`config.mk`:
```
export PLATFORM = asap7
export DESIGN_NAME = uart_tx_frame_timer_flat
export DESIGN_NICKNAME = d
export VERILOG_FILES = /design/src/rtl/uart_tx_frame_timer_if.sv /design/src/rtl/uart_tx_frame_timer.sv /design/src/flat_wrapper.sv
export SDC_FILE = /design/constraint.sdc
export NUM_CORES = 1
export LEC_CHECK = 0
export BUFFER_PORTS_ARGS = -buffer_cell BUFx2_ASAP7_75t_R
export CORE_ASPECT_RATIO = 2
export CORE_UTILIZATION = 50
export CORNER = TC
export CTS_CLUSTER_SIZE = 16
export DETAILED_ROUTE_END_ITERATION = 7
export PLACE_DENSITY_LB_ADDON = 0.15
export SYNTH_ARGS = -nofsm -noshare
export SYNTH_HDL_FRONTEND = slang
export SYNTH_SLANG_ARGS = --single-unit
```
`constraint.sdc`:
```
# times in ps, capacitances in fF
create_clock -name clk -period 500 [get_ports clk]
set_input_delay 50 -clock clk [delete_from_list [all_inputs] [get_ports clk]]
set_output_delay 50 -clock clk [all_outputs]
set_load 2 [all_outputs]
```
`src/rtl/uart_tx_frame_timer_if.sv`:
```
// uart_tx_frame_timer_if: control/config inputs and frame timing outputs
// shared between the TX control FSM (master) and the frame timer (slave).
interface uart_tx_frame_timer_if #(
    parameter int DIV_W  = 16,
    parameter int FRAC_W = 4
);
    logic              start;
    logic              abort;
    logic [DIV_W-1:0]  div;
    logic [FRAC_W-1:0] frac;
    logic [1:0]        data_bits;
    logic              parity_en;
    logic              stop2;
    logic              busy;
    logic              baud_tick;
    logic [1:0]        phase;
    logic              stop_flag;
    logic [2:0]        bit_index;
    logic              done;

    modport master (
        output start, abort, div, frac, data_bits, parity_en, stop2,
        input  busy, baud_tick, phase, stop_flag, bit_index, done
    );

    modport slave (
        input  start, abort, div, frac, data_bits, parity_en, stop2,
        output busy, baud_tick, phase, stop_flag, bit_index, done
    );
endinterface

```
`src/rtl/uart_tx_frame_timer.sv`:
```
// uart_tx_frame_timer: sequences one UART TX frame (start, 5-8 data bits,
// optional parity, 1-2 stop bits) from a divisor and format latched when the
// frame is accepted. Emits a tick on the last clock of every bit period plus
// the current phase / bit index for the TX shift and mux logic.
// Optional build macro FRAC_DIV_EN adds a fractional divisor accumulator that
// stretches selected bit periods by one clock.
module uart_tx_frame_timer #(
    parameter int DIV_W  = 16,
    parameter int FRAC_W = 4
) (
    input logic                 clk,
    input logic                 reset,
    uart_tx_frame_timer_if.slave bus
);

    typedef enum logic [2:0] {
        S_IDLE,
        S_START,
        S_DATA,
        S_PARITY,
        S_STOP
    } state_t;

    state_t           state_q, state_nx;
    logic [DIV_W-1:0] cnt_q, cnt_nx;
    logic [DIV_W-1:0] div_q, div_nx;
    logic [2:0]       bidx_q, bidx_nx;
    logic [1:0]       dbits_q, dbits_nx;
    logic             par_q, par_nx;
    logic             stop2_q, stop2_nx;
    logic             extra_q;

    logic [DIV_W-1:0] last_cnt;
    logic             active;
    logic             tick;
    logic             last_stop;
    logic             frame_done;
    logic             accept;

`ifdef FRAC_DIV_EN
    logic [FRAC_W-1:0] frac_q, frac_nx;
    logic [FRAC_W-1:0] acc_q, acc_nx;
    logic              extra_nx;
    logic [FRAC_W:0]   acc_sum;

    // Carry out of the fractional accumulator lengthens the next bit period.
    assign acc_sum = {1'b0, acc_q} + {1'b0, frac_q};
`else
    // Without the fractional divisor every bit period is exactly div clocks.
    assign extra_q = 1'b0;
`endif

    // The bit period ends when the counter reaches div-1, or div when stretched.
    assign active     = (state_q != S_IDLE);
    assign last_cnt   = div_q - DIV_W'(1) + DIV_W'(extra_q);
    assign tick       = active && (cnt_q == last_cnt);
    assign last_stop  = (bidx_q == {2'b00, stop2_q});
    assign frame_done = tick && (state_q == S_STOP) && last_stop;
    // A new frame may start while idle or in the very cycle the last one ends.
    assign accept     = bus.start && !bus.abort && (!active || frame_done);

    // State, counter and latched configuration registers.
    always_ff @(posedge clk) begin
        if (reset) begin
            state_q <= S_IDLE;
            cnt_q   <= '0;
            div_q   <= '0;
            bidx_q  <= '0;
            dbits_q <= '0;
            par_q   <= 1'b0;
            stop2_q <= 1'b0;
        end else begin
            state_q <= state_nx;
            cnt_q   <= cnt_nx;
            div_q   <= div_nx;
            bidx_q  <= bidx_nx;
            dbits_q <= dbits_nx;
            par_q   <= par_nx;
            stop2_q <= stop2_nx;
        end
    end

`ifdef FRAC_DIV_EN
    // Fractional divisor, accumulator and stretch flag registers.
    always_ff @(posedge clk) begin
        if (reset) begin
            frac_q  <= '0;
            acc_q   <= '0;
            extra_q <= 1'b0;
        end else begin
            frac_q  <= frac_nx;
            acc_q   <= acc_nx;
            extra_q <= extra_nx;
        end
    end
`endif

    // Next-state logic: abort beats accept, accept beats normal sequencing.
    always_comb begin
        state_nx = state_q;
        cnt_nx   = cnt_q;
        div_nx   = div_q;
        bidx_nx  = bidx_q;
        dbits_nx = dbits_q;
        par_nx   = par_q;
        stop2_nx = stop2_q;
`ifdef FRAC_DIV_EN
        frac_nx  = frac_q;
        acc_nx   = acc_q;
        extra_nx = extra_q;
`endif
        if (active && bus.abort) begin
            state_nx = S_IDLE;
            cnt_nx   = '0;
            bidx_nx  = '0;
`ifdef FRAC_DIV_EN
            acc_nx   = '0;
            extra_nx = 1'b0;
`endif
        end else if (accept) begin
            state_nx = S_START;
            cnt_nx   = '0;
            bidx_nx  = '0;
            // Divisors below 2 would leave no room for a distinct tick cycle.
            div_nx   = (bus.div < DIV_W'(2)) ? DIV_W'(2) : bus.div;
            dbits_nx = bus.data_bits;
            par_nx   = bus.parity_en;
            stop2_nx = bus.stop2;
`ifdef FRAC_DIV_EN
            frac_nx  = bus.frac;
            acc_nx   = '0;
            extra_nx = 1'b0;
`endif
        end else if (active) begin
            if (tick) begin
                cnt_nx = '0;
`ifdef FRAC_DIV_EN
                acc_nx   = acc_sum[FRAC_W-1:0];
                extra_nx = acc_sum[FRAC_W];
`endif
                unique case (state_q)
                    S_START: begin
                        state_nx = S_DATA;
                        bidx_nx  = '0;
                    end
                    S_DATA: begin
                        if (bidx_q == ({1'b0, dbits_q} + 3'd4)) begin
                            state_nx = par_q ? S_PARITY : S_STOP;
                            bidx_nx  = '0;
                        end else begin
                            bidx_nx = bidx_q + 3'd1;
                        end
                    end
                    S_PARITY: begin
                        state_nx = S_STOP;
                        bidx_nx  = '0;
                    end
                    S_STOP: begin
                        if (last_stop) begin
                            state_nx = S_IDLE;
                            bidx_nx  = '0;
                        end else begin
                            bidx_nx = bidx_q + 3'd1;
                        end
                    end
                    default: begin
                        state_nx = S_IDLE;
                    end
                endcase
            end else begin
                cnt_nx = cnt_q + DIV_W'(1);
            end
        end
    end

    // Phase encoding: stop bits share code 3 with parity, told apart by stop_flag.
    always_comb begin
        bus.phase = 2'd0;
        unique case (state_q)
            S_START:  bus.phase = 2'd1;
            S_DATA:   bus.phase = 2'd2;
            S_PARITY: bus.phase = 2'd3;
            S_STOP:   bus.phase = 2'd3;
            default:  bus.phase = 2'd0;
        endcase
    end

    assign bus.busy      = active;
    assign bus.baud_tick = tick;
    assign bus.stop_flag = (state_q == S_STOP);
    assign bus.bit_index = bidx_q;
    assign bus.done      = frame_done;

endmodule

```
`src/flat_wrapper.sv`:
```
// flat-port wrapper written by rule: the top's interface ports become plain ports
module uart_tx_frame_timer_flat 
#(
    parameter int DIV_W  = 16,
    parameter int FRAC_W = 4
)
  (clk, reset, bus_start, bus_abort, bus_div, bus_frac, bus_data_bits, bus_parity_en, bus_stop2, bus_busy, bus_baud_tick, bus_phase, bus_stop_flag, bus_bit_index, bus_done);
  uart_tx_frame_timer_if #(.DIV_W(DIV_W), .FRAC_W(FRAC_W)) bus_i ();
  input logic clk;
  input logic reset;
  input wire logic [$bits(bus_i.start)-1:0] bus_start;
  input wire logic [$bits(bus_i.abort)-1:0] bus_abort;
  input wire logic [$bits(bus_i.div)-1:0] bus_div;
  input wire logic [$bits(bus_i.frac)-1:0] bus_frac;
  input wire logic [$bits(bus_i.data_bits)-1:0] bus_data_bits;
  input wire logic [$bits(bus_i.parity_en)-1:0] bus_parity_en;
  input wire logic [$bits(bus_i.stop2)-1:0] bus_stop2;
  output wire logic [$bits(bus_i.busy)-1:0] bus_busy;
  output wire logic [$bits(bus_i.baud_tick)-1:0] bus_baud_tick;
  output wire logic [$bits(bus_i.phase)-1:0] bus_phase;
  output wire logic [$bits(bus_i.stop_flag)-1:0] bus_stop_flag;
  output wire logic [$bits(bus_i.bit_index)-1:0] bus_bit_index;
  output wire logic [$bits(bus_i.done)-1:0] bus_done;
  assign bus_i.start = bus_start;
  assign bus_i.abort = bus_abort;
  assign bus_i.div = bus_div;
  assign bus_i.frac = bus_frac;
  assign bus_i.data_bits = bus_data_bits;
  assign bus_i.parity_en = bus_parity_en;
  assign bus_i.stop2 = bus_stop2;
  assign bus_busy = bus_i.busy;
  assign bus_baud_tick = bus_i.baud_tick;
  assign bus_phase = bus_i.phase;
  assign bus_stop_flag = bus_i.stop_flag;
  assign bus_bit_index = bus_i.bit_index;
  assign bus_done = bus_i.done;
  uart_tx_frame_timer #(.DIV_W(DIV_W), .FRAC_W(FRAC_W)) u_core (.clk(clk), .reset(reset), .bus(bus_i));
endmodule
```
==> Word-level counts from Yosys, hierarchy flattened <==
Cells that the tools add are included.
Widths: inputs -> output; s select.
{ "word_totals": {"regBits": 42, "in_bits": 28, "out_inout_bits": 9, "elab_cells": 59} }
{ "op_classes": {"add_sub_neg": 4, "magnitude_cmp": 1, "eq_ne": 11, "n_mux": 13, "n_bitwise": 1, "reduce_logical": 21} }
{ "op_table": {"columns": ["cell", "count"], "rows": [
  ["$mux 16", 2],
  ["$add 16x1->16 const B", 1],
  ["$eq 16x16->1", 1],
  ["$lt 16x2->1 const B", 1],
  ["$sub 16x1->16 const B", 1],
  ["$mux 3", 5],
  ["$pmux 3 s4", 1],
  ["$pmux 3 s3", 1],
  ["$reduce_and 4->1", 2],
  ["$eq 3x2->1 const B", 2],
  ["$logic_and 1x1->1", 6],
  ["$ne 3x1->1 const B", 2],
  ["$pmux 2 s3", 1],
  ["$reduce_bool 3->1", 2],
  ["$reduce_or 2->1", 3],
  ["$ne 2x1->1 const B", 2],
  ["$reduce_bool 2->1", 2],
  ["$add 2x3->3 const B", 1],
  ["$add 3x1->3 const B", 1],
  ["$eq 3x1->1", 1],
  ["$eq 3x1->1 const B", 1],
  ["$eq 3x3->1", 1],
  ["$eq 3x3->1 const B", 1],
  ["$mux 1", 3],
  ["6 further kinds", 7]
]} }

==> Longest topological paths before layout <==
Gate-level depths: netlist of run 1.
{ "logic_depth": {"ltp_word": 9, "depth_mapped": 12, "ltp_nobuf": 8} }

==> Worst setup path after synthesis of run 1 <==
No wires, ideal clock.
{ "synth_path": {"path_kind": "reg2reg", "start": "reg u_core.div_q[1]", "end": "reg u_core.bidx_q[2], in the netlist u_core.bus.bit_index[2]", "setup_time_ps": 17.5, "arrival_ps": 362.2, "required_time_ps": 482.5, "path_slack_ps": 120.4, "stages_incl_launch_ff": 12, "n_path_buf": 3, "cell_sequence": "DFFHQNx1 > BUFx6f > AND4x1 > BUFx6f > AND5x2 > XNOR2x1 > AND2x2 > AND5x1 > BUFx6f > AND2x4 > AND5x2 > OA21x2"} }
{ "synth_via": {"elab_chain_len": 8, "word_cells_on_any_way": 9, "cone_classes": "add/sub (1); eq/ne (1); reduce/logical (7)"} }
{ "synth_rtl": {"columns": ["element", "line", "text"], "rows": [
  ["from (decl)", "uart_tx_frame_timer.sv:26", "logic [DIV_W-1:0] div_q, div_nx;"],
  ["from (signal assigned)", "uart_tx_frame_timer.sv:75", "div_q <= div_nx;"],
  ["$sub 16x1->16 *", "uart_tx_frame_timer.sv:55", "assign last_cnt = div_q - DIV_W'(1) + DIV_W'(extra_q);"],
  ["$eq 16x16->1 *", "uart_tx_frame_timer.sv:56", "assign tick = active && (cnt_q == last_cnt);"],
  ["$logic_and 1x1->1 *", "uart_tx_frame_timer.sv:56", null],
  ["via bus_baud_tick", "flat_wrapper.sv:19", "output wire logic [$bits(bus_i.baud_tick)-1:0] bus_baud_tick;"],
  ["$logic_and 1x1->1 (2 in series)", "uart_tx_frame_timer.sv:58", "assign frame_done = tick && (state_q == S_STOP) && last_stop;"],
  ["$logic_or 1x1->1", "uart_tx_frame_timer.sv:60", "assign accept = bus.start && !bus.abort && (!active || frame_done);"],
  ["$logic_and 1x1->1", "uart_tx_frame_timer.sv:60", null],
  ["$reduce_or 3->1 (no line)", null, null],
  ["to (signal assigned)", "uart_tx_frame_timer.sv:76", "bidx_q <= bidx_nx;"],
  ["to (decl)", "uart_tx_frame_timer.sv:27", "logic [2:0] bidx_q, bidx_nx;"]
]} }
The timed path passes the listed nets; every way through them passes the cells marked *.
A chain may end at the register's enable or synchronous reset.

==> Worst setup path after layout of run 1 <==
{ "layout_path": {"start": "reg u_core.div_q[2]", "end": "out bus_done"} }
{ "layout_via": {"elab_chain_len": 5} }
{ "layout_rtl": {"columns": ["element", "line", "text"], "rows": [
  ["$sub 16x1->16", "uart_tx_frame_timer.sv:55", null],
  ["$eq 16x16->1", "uart_tx_frame_timer.sv:56", null],
  ["$logic_and 1x1->1", "uart_tx_frame_timer.sv:56", null],
  ["$logic_and 1x1->1 (2 in series)", "uart_tx_frame_timer.sv:58", null],
  ["to (decl)", "flat_wrapper.sv:23", "output wire logic [$bits(bus_i.done)-1:0] bus_done;"]
]} }
Every way passes these cells.

==> results of run 1 <==
flip-flops by register name, summed over array words and instances (netlist names):
name / count
u_core.state_q: 3
u_core.par_q: 1
u_core.cnt_q: 16
u_core.div_q: 16
u_core.dbits_q: 2
u_core.bus.bit_index: 3
u_core.stop2_q: 1
cell type report:
| type | instances | area (um2) |
|---|---|---|
| Fill cell | 432 | 31.2 |
| Multi-Input combinational cell | 219 | 24.2 |
| Sequential cell | 42 | 12.2 |
| Timing Repair Buffer | 36 | 2.68 |
| Tap cell | 90 | 2.62 |
| Clock buffer | 7 | 0.919 |
| Inverter | 19 | 0.831 |
| Clock inverter | 1 | 0.0729 |
how the worst min path moves through the flow:
| stage | start | to | slack [ps] | cells past startpoint |
|---|---|---|---|---|
| floorplan | reset | u_core.div_q[0] | 45 | 1 |
| global placement | reset | u_core.div_q[0] | 66 | 2 |
| detailed placement | reset | u_core.div_q[0] | 65 | 2 |
| CTS | reset | u_core.div_q[0] | 2 | 2 |
| global route | reset | u_core.div_q[0] | 1 | 2 |
| finish | reset | u_core.div_q[0] | 2 | 2 |
routing by layer:
metal | share of wire (%) | wire length, um | vias up
M7 | 0 | 0 | -
M6 | 0 | 0 | 0
M5 | 5.3 | 39 | 0
M4 | 5.0 | 37 | 32
M3 | 57 | 421 | 74
M2 | 32 | 235 | 1432
M1 | - | - | 1096
cells by family (layout without fill, tap and decap cells):
logic type,Yosys count,in the layout,synth area share (%)
and+or+nand+nor,131,131,33.1
AOI/OAI and AO/OA,58,58,17.0
DFF,42,42,31.6
buffers and inverters,34,63,5.83
xor gates and xnor gates,30,30,12.5
power by group through the flow:
stage          Clock (uW)  Sequential [uW]  Combinational (uW)
3_3_place_gp            0              113                54.5
4_1_cts              70.1              109                54.9
3_5_place_dp            0              113                54.6
2_1_floorplan           0              112                49.5
5_1_grt              72.4              110                57.4
6_report             68.8              109                54.7
placed cells by master (no fill, tap or decap), drive strengths merged, types with 5 or more instances in the layout:
cell and n:
BUF 43, DFFHQN 42, NAND2 36, AND3 30
OA211 20, INV 20, XNOR2 16, XOR2 14
OR3 13, AO21 10, OR2 10, OA21 9
AND4 9, AND2 9, AND5 9, OAI21 8
AOI21 6, NOR2 5, OR4 5
per-stage QoR:
step | util (%) | hold slack (ps)
after floorplan | - | 44.7
after global placement | 57.0 | 66.1
after detailed placement | 57.0 | 65.5
after CTS | 58.3 | 1.69
after global routing | 58.3 | 1.23
final | 58.3 | 2.47
worst max-delay path, stage by stage, from the launching register on:
cell and delay [ps]:
DFFHQNx1 75, AND4x1 67, AND5x2 51, XNOR2x1 24, AND2x2 22, AND5x1 70, AND3x1 36, BUFx2 22
==> impl_metrics.ini, run 1 <==
[timing]
slew_headroom_pct = 62.2
worst_slew_pin_slew_ps = 121
final_hold_viol_count = 0
period_share_pct = 95.5
fmax_mhz = 2090
layout_setup_ws_ps = 22.4
tns_ps = 0
rsz0062_at_grt = no
skew_ps = 3.62
finalSetupViolCount = 0
drv_slew = 0
period_needed_ps = 478

[setup_path]
criticalPathCategory = reg2out
cp-endpoint = bus_done
r2r-end = u_core.bus.bit_index[2]
worstSetupStartpoint = u_core.div_q[2]
crit_path_start_kind = flip-flop
critPathMaxFanout = 10
r2r_start = u_core.div_q[2]
endpoint_kind = output pin
r2r_slack_ps = 78
r2r_cells = 8
crit_required_ps = 450
arrival_ps = 428

[synth]
synthFlopType = DFFHQNx1
avgSynthCellArea_um2 = 0.131
yosysWarnings = 1
syn-num-nets = 323
netlist_area_um2 = 38.8
synth.most_common_cell = DFFHQNx1
synth.area.top_cells = DFFHQNx1 32%, NAND2x1 8.1%, AND3x1 6.5%, XNOR2x2 6.2%, OA211x2 6.0%
ys_types = 31
synth_seq_cells = 42
synth_cells = 295
synth_top_area_share_pct = 31.6
synth-async-reset-ratio_pct = 0
ys_seq_area_share_pct = 31.6
synth.largest_area_cell = DFFHQNx1
synth_common_cells = 42 x DFFHQNx1, 36 x NAND2x1, 29 x AND3x1, 20 x OA211x2, 19 x INVx1

[global_route]
grt_overflow = 0
m2_usage_pct = 13.7
grt_max_degree = 42
m4_usage_pct = 1.65
grt_pass1_wl_um = 1180
grt_use_total_pct = 7.95
grt_pass1_vias = 2577
grt_use_m3_pct = 18.8
busiest_layer = M3

[floorplan]
core-area_um2 = 74.8
die_area_um2 = 119
row_count = 45
die_w_um = 8.23
die_y_um = 14.5
start_util_pct = 51.8
io_pins = 37

[place]
preCtsSetupSlack_ps = 78.8
placed_area_um2 = 42.6
gp_congestion = 0.549
place_inst = 406
io_buffers = 32
dp_hpwl_um = 578

[clock_network]
numCtsBuffers = 5
cts_setup_buffers = 0
cts_hold_buffers = 0
path_clk_slew_ps = 24
cts-root-buf = BUFx4
clock_latency_ps = 57
cts_tree = done
cts_sinks = 42
cts.repair.resized = 0
ctsHtreeMaxLevel = 2
cts.path.max_buffers = 2

[drt]
drt_iter0_markers = 37
postRouteAntennaNets = 0
drt-wirelength-per-cell_um = 1.77
vias_per_cell = 6.36
drc = 0
finalWirelength_um = 734
drt-pass1-iter-count = 2
vias = 2634

[finish]
stdcell_count = 414
diodes = 0
fin_area_um2 = 43.6
syn2layout_area_growth_pct = 12.6
drive_above_1_share_pct = 38.9
nets = 351

[power_and_ir_drop]
leakagePower_uw = 0.0374
seq_power_share_pct = 46.9
combPwrFrac_pct = 23.5
switching_share_pct = 27.5
totalPowerFinal_uw = 233
power_density_nw_per_um2 = 5330
p_int_uw = 169
switching_power_uw = 64.0
clkPwrFrac_pct = 29.6
peakVddDrop_uv = 1510

[flow_run]
maxCapViolCount = 0

[outcome]
status = completed

[worst_hold_path]
min-delay-path-class = in2reg
(Power assumes the default switching activity.)
==> inputs of run 2 (changes only) <==
--- a/config.mk
+++ b/config.mk
@@ -6,8 +6,10 @@
 export NUM_CORES = 1
 export LEC_CHECK = 0
 export BUFFER_PORTS_ARGS = -buffer_cell BUFx2_ASAP7_75t_R
+export CELL_PAD_IN_SITES_DETAIL_PLACEMENT = 1
+export CELL_PAD_IN_SITES_GLOBAL_PLACEMENT = 1
 export CORE_ASPECT_RATIO = 2
-export CORE_UTILIZATION = 50
+export CORE_UTILIZATION = 30
 export CORNER = TC
 export CTS_CLUSTER_SIZE = 16
 export DETAILED_ROUTE_END_ITERATION = 7
==> impl_metrics.ini, run 2 (same netlist as run 1, synthesis figures left out) <==
[finish]
fillers = 769
mostFrequentLayoutCells = 42 x DFFHQNx1, 36 x NAND2x1, 32 x BUFx2, 29 x AND3x1, 20 x OA211x2
reg_top3 = u_core.cnt_q x16, u_core.div_q x16
nets = 352
diodes = 0
stdcell_count = 443
drive_above_1_share_pct = 39.1
final_common_cell = DFFHQNx1
syn2layout_area_growth_pct = 15.6

[floorplan]
io_pins = 37
die_area_um2 = 181
start_util_pct = 30.4
die_y_um = 18.1
core-area_um2 = 127
row_count = 59
die_w_um = 10.0

[timing]
period_share_pct = 96.6
finalSetupViolCount = 0
rsz0062_at_grt = no
slew_headroom_pct = 60.1
worst_slew_pin_slew_ps = 128
tns_ps = 0
fmax_mhz = 2070
period_needed_ps = 483
final_hold_viol_count = 0
drv_slew = 0
skew_ps = 4.41

[global_route]
grt_pass1_wl_um = 1400
grt_use_m3_pct = 15.6
m2_usage_pct = 10.9
busiest_layer = M3
grt_use_total_pct = 6.28
grt_max_degree = 22
grt_overflow = 0
grt_pass1_vias = 2728
m4_usage_pct = 1.18

[clock_network]
cts_hold_buffers = 0
cts.path.max_buffers = 2
cts.repair.resized = 0
cts-root-buf = BUFx4
path_clk_slew_ps = 25
clock_latency_ps = 59
ctsHtreeMaxLevel = 2
cts_sinks = 42
cts_tree = done
cts_setup_buffers = 0
numCtsBuffers = 5

[drt]
vias = 2668
drt-pass1-iter-count = 2
vias_per_cell = 6.02
drt_iter0_markers = 51
drc = 0
drt-wirelength-per-cell_um = 2.00
finalWirelength_um = 888
postRouteAntennaNets = 0

[outcome]
status = completed

[flow_run]
maxCapViolCount = 0

[place]
gp_congestion = 0.515
place_inst = 435
io_buffers = 32
dp_hpwl_um = 713

[setup_path]
cp_slowest_cell = DFFHQNx1
crit_chain = AND4x1 > AND5x2 > XNOR2x1 > AND2x2 > AND5x1 > AND3x1 > BUFx2
slowest_delay_ps = 76
critPathMaxFanout = 10
crit_path_start_kind = flip-flop
criticalPathCategory = reg2out
endpoint_kind = output pin
arrival_ps = 433
crit_required_ps = 450

[power_and_ir_drop]
power_density_nw_per_um2 = 5580
peakVddDrop_uv = 1390
leakagePower_uw = 0.0380

[worst_hold_path]
min-delay-path-class = in2reg
## run 2: changes by cell type in the layout (fill, tap and decap cells not counted)
cell	previous run	this run
BUFx4f	0	1
BUFx3	4	5
BUFx24	0	1
INVx3	1	0
BUFx10	2	1
## run 2: final timing paths
path / start / endpoint / slack [ps] / depth (start not counted)
worst max-delay path: u_core.div_q[3] / bus_done / 17 / 7
worst min-delay path: reset / u_core.div_q[0] / 4 / 2
worst min register to register: u_core.cnt_q[8] / u_core.cnt_q[8] / 73 / 2
worst max register to register: u_core.div_q[3] / u_core.bus.bit_index[2] / 74 / 8
## run 2: power by group
part	leakage [uW]	switching (uW)	internal (uW)	total, uW
clock network	0.00176	35.2	50.0	85.2
registers	0.00931	5.53	104	109
logic	0.0269	26.2	29.3	55.6
total	0.0380	66.9	183	250
## run 2: worst max-delay path, delay by kind of cell, from the launching register on
kind / cells / cell delay [ps]
flops: 1 / 76
xor+xnor: 1 / 24
simple gates: 5 / 249
buf+inv: 1 / 22
## run 2: final cells by class
cell class | count | area (um2) | area share, %
Clock buffer | 8 | 1.27 | 2.83
Tap cell | 118 | 3.44 | 7.68
Multi-Input combinational cell | 219 | 24.2 | 54.1
Timing Repair Buffer | 37 | 2.77 | 6.18
Sequential cell | 42 | 12.2 | 27.3
Inverter | 19 | 0.831 | 1.85
## run 2: metal layers
| metal | wire length, um | vias to the layer above | share of wire, % |
|---|---|---|---|
| M3 | 537 | 68 | 60 |
| M2 | 292 | 1478 | 33 |
| M1 | - | 1099 | - |
| M5 | 29 | 0 | 3.3 |
| M6 | 0 | 0 | 0 |
| M4 | 29 | 23 | 3.3 |
| M7 | 0 | - | 0 |
## run 2: stage by stage
| stage | power, uW | util, % | setup slack (ps) | hold slack, ps | area [um2] |
|---|---|---|---|---|---|
| floorplan | 161 | - | 120 | 44.7 | 38.8 |
| global placement | 170 | 34.2 | 71.7 | 67.7 | 43.5 |
| detailed placement | 170 | 34.2 | 73.6 | 67.9 | 43.5 |
| CTS | 253 | 35.2 | 14.2 | 3.08 | 44.8 |
| global route | 258 | 35.2 | 3.11 | 2.32 | 44.8 |
| finish | 250 | 35.2 | 17.1 | 4.02 | 44.8 |
==> inputs of run 3 (changes only) <==
--- a/config.mk
+++ b/config.mk
@@ -5,7 +5,7 @@
 export SDC_FILE = /design/constraint.sdc
 export NUM_CORES = 1
 export LEC_CHECK = 0
-export BUFFER_PORTS_ARGS = -buffer_cell BUFx2_ASAP7_75t_R
+export BUFFER_PORTS_ARGS = -buffer_cell BUFx4_ASAP7_75t_R
 export CELL_PAD_IN_SITES_DETAIL_PLACEMENT = 1
 export CELL_PAD_IN_SITES_GLOBAL_PLACEMENT = 1
 export CORE_ASPECT_RATIO = 2
==> impl_metrics.ini, run 3 (same netlist as run 1, synthesis figures left out) <==
[setup_path]
r2r_cells = 8
r2r_slack_ps = 74
r2r_start = u_core.div_q[4]
criticalPathCategory = reg2out
r2r-end = u_core.cnt_q[12]
worstSetupStartpoint = u_core.div_q[4]
cp-endpoint = bus_done
crit_required_ps = 450
arrival_ps = 435
crit_path_start_kind = flip-flop
critPathMaxFanout = 10
endpoint_kind = output pin

[clock_network]
path_clk_slew_ps = 25
clock_latency_ps = 58
numCtsBuffers = 5
cts_hold_buffers = 0
ctsHtreeMaxLevel = 2
cts-root-buf = BUFx4
cts_tree = done
cts_sinks = 42
cts.path.max_buffers = 2
cts_setup_buffers = 0

[drt]
wl_m4_um = 30
drt_iter0_markers = 42
vias = 2666
drc = 0
finalWirelength_um = 908
vias_per_cell = 6.02
drt-pass1-iter-count = 2
route.m3.wl_um = 562
wl_m2_um = 283
postRouteAntennaNets = 0
drt-wirelength-per-cell_um = 2.05

[finish]
fillers = 759
syn2layout_area_growth_pct = 16.8
ff_latch_area_um2 = 12.2
mostFrequentLayoutCells = 42 x DFFHQNx1, 37 x BUFx4, 36 x NAND2x1, 29 x AND3x1, 20 x OA211x2
final_common_cell = DFFHQNx1
reg_top3 = u_core.cnt_q x16, u_core.div_q x16
multiInputGateArea_um2 = 24.3
drive_above_1_share_pct = 39.4
diodes = 0
nets = 352
utilization_pct = 35.5

[floorplan]
die_y_um = 18.1
start_util_pct = 30.4
die_area_um2 = 181
die_w_um = 10.0
core-area_um2 = 127
io_pins = 37
row_count = 59

[timing]
rsz0062_at_grt = no
tns_ps = 0
worst_slew_pin_slew_ps = 126
fmax_mhz = 2060
period_share_pct = 97.0
final_hold_viol_count = 0
period_needed_ps = 485
hold_ws_ps = 6.27
slew_headroom_pct = 60.7
finalSetupViolCount = 0
skew_ps = 4.08
drv_slew = 0

[place]
gp_congestion = 0.520
dp_hpwl_um = 728
io_buffers = 32

[flow_run]
maxCapViolCount = 0

[global_route]
grt_max_degree = 22
grt_use_total_pct = 6.41
grt_pass1_vias = 2820
grt_pass1_wl_um = 1430
grt_overflow = 0

[power_and_ir_drop]
peakVddDrop_uv = 1120
totalPowerFinal_uw = 226
leakagePower_uw = 0.0391
power_density_nw_per_um2 = 4990

[outcome]
status = completed

[worst_hold_path]
hold_path_depth = 2
min-delay-path-class = in2reg
-- run 3: changes by cell type in the layout (fill, tap and decap cells not counted), sizes merged --
| cell | change |
|---|---|
| BUF | -2 |
| INV | +2 |
-- run 3: worst min path at each step --
stage,from,endpoint,slack [ps]
2_1_floorplan,reset,u_core.div_q[0],45
3_3_place_gp,reset,u_core.div_q[0],71
3_5_place_dp,reset,u_core.div_q[0],71
4_1_cts,reset,u_core.div_q[0],5
5_1_grt,reset,u_core.div_q[0],4
6_report,reset,u_core.div_q[0],6
-- run 3: final cells by class --
cell class / count / share of cell area (%)
Clock inverter: 2 / 0.322
Clock buffer: 6 / 1.39
Inverter: 19 / 1.84
Sequential cell: 42 / 27.1
Multi-Input combinational cell: 219 / 53.6
Timing Repair Buffer: 37 / 8.18
Tap cell: 118 / 7.60
-- run 3: where the power goes --
| group | internal (uW) | switching, uW | leakage [uW] | total (uW) |
|---|---|---|---|---|
| sequential | 104 | 5.58 | 0.00931 | 109 |
| combinational | 31.5 | 26.6 | 0.0289 | 58.0 |
| clock | 23.5 | 34.9 | 0.000887 | 58.4 |
| total | 159 | 67.1 | 0.0391 | 226 |
-- run 3: through the flow --
stage | instance area [um2] | setup WS [ps] | instances
after detailed placement | 44.5 | 74.0 | 435
after global routing | 45.3 | 2.17 | 443
after floorplan | 38.8 | 120 | 295
after CTS | 45.2 | 11.3 | 443
after global placement | 44.5 | 73.5 | 435
final | 45.3 | 15.1 | 443
-- run 3: repair_timing --
action | CTS | global route
setup endpoints to repair | 0 | 1
gates resized for setup | 0 | 1
endpoints found under the hold margin | 0 | 0
-- run 3: worst max-delay path, stage by stage, from the launching register on --
cell      delay (ps)
DFFHQNx1          83
AND4x2            63
AND5x2            47
XNOR2x1           24
AND2x2            22
AND5x1            73
AND3x1            36
BUFx4             25
-- run 3: layer usage --
layer  up-vias  track usage [%]  part of all wire (%)
M7           -                0                     0
M6           0                0                     0
M5           0             2.32                   3.4
M4          24             1.16                   3.3
M3          65             16.4                    62
M2        1479             10.5                    31
M1        1098                -                     -
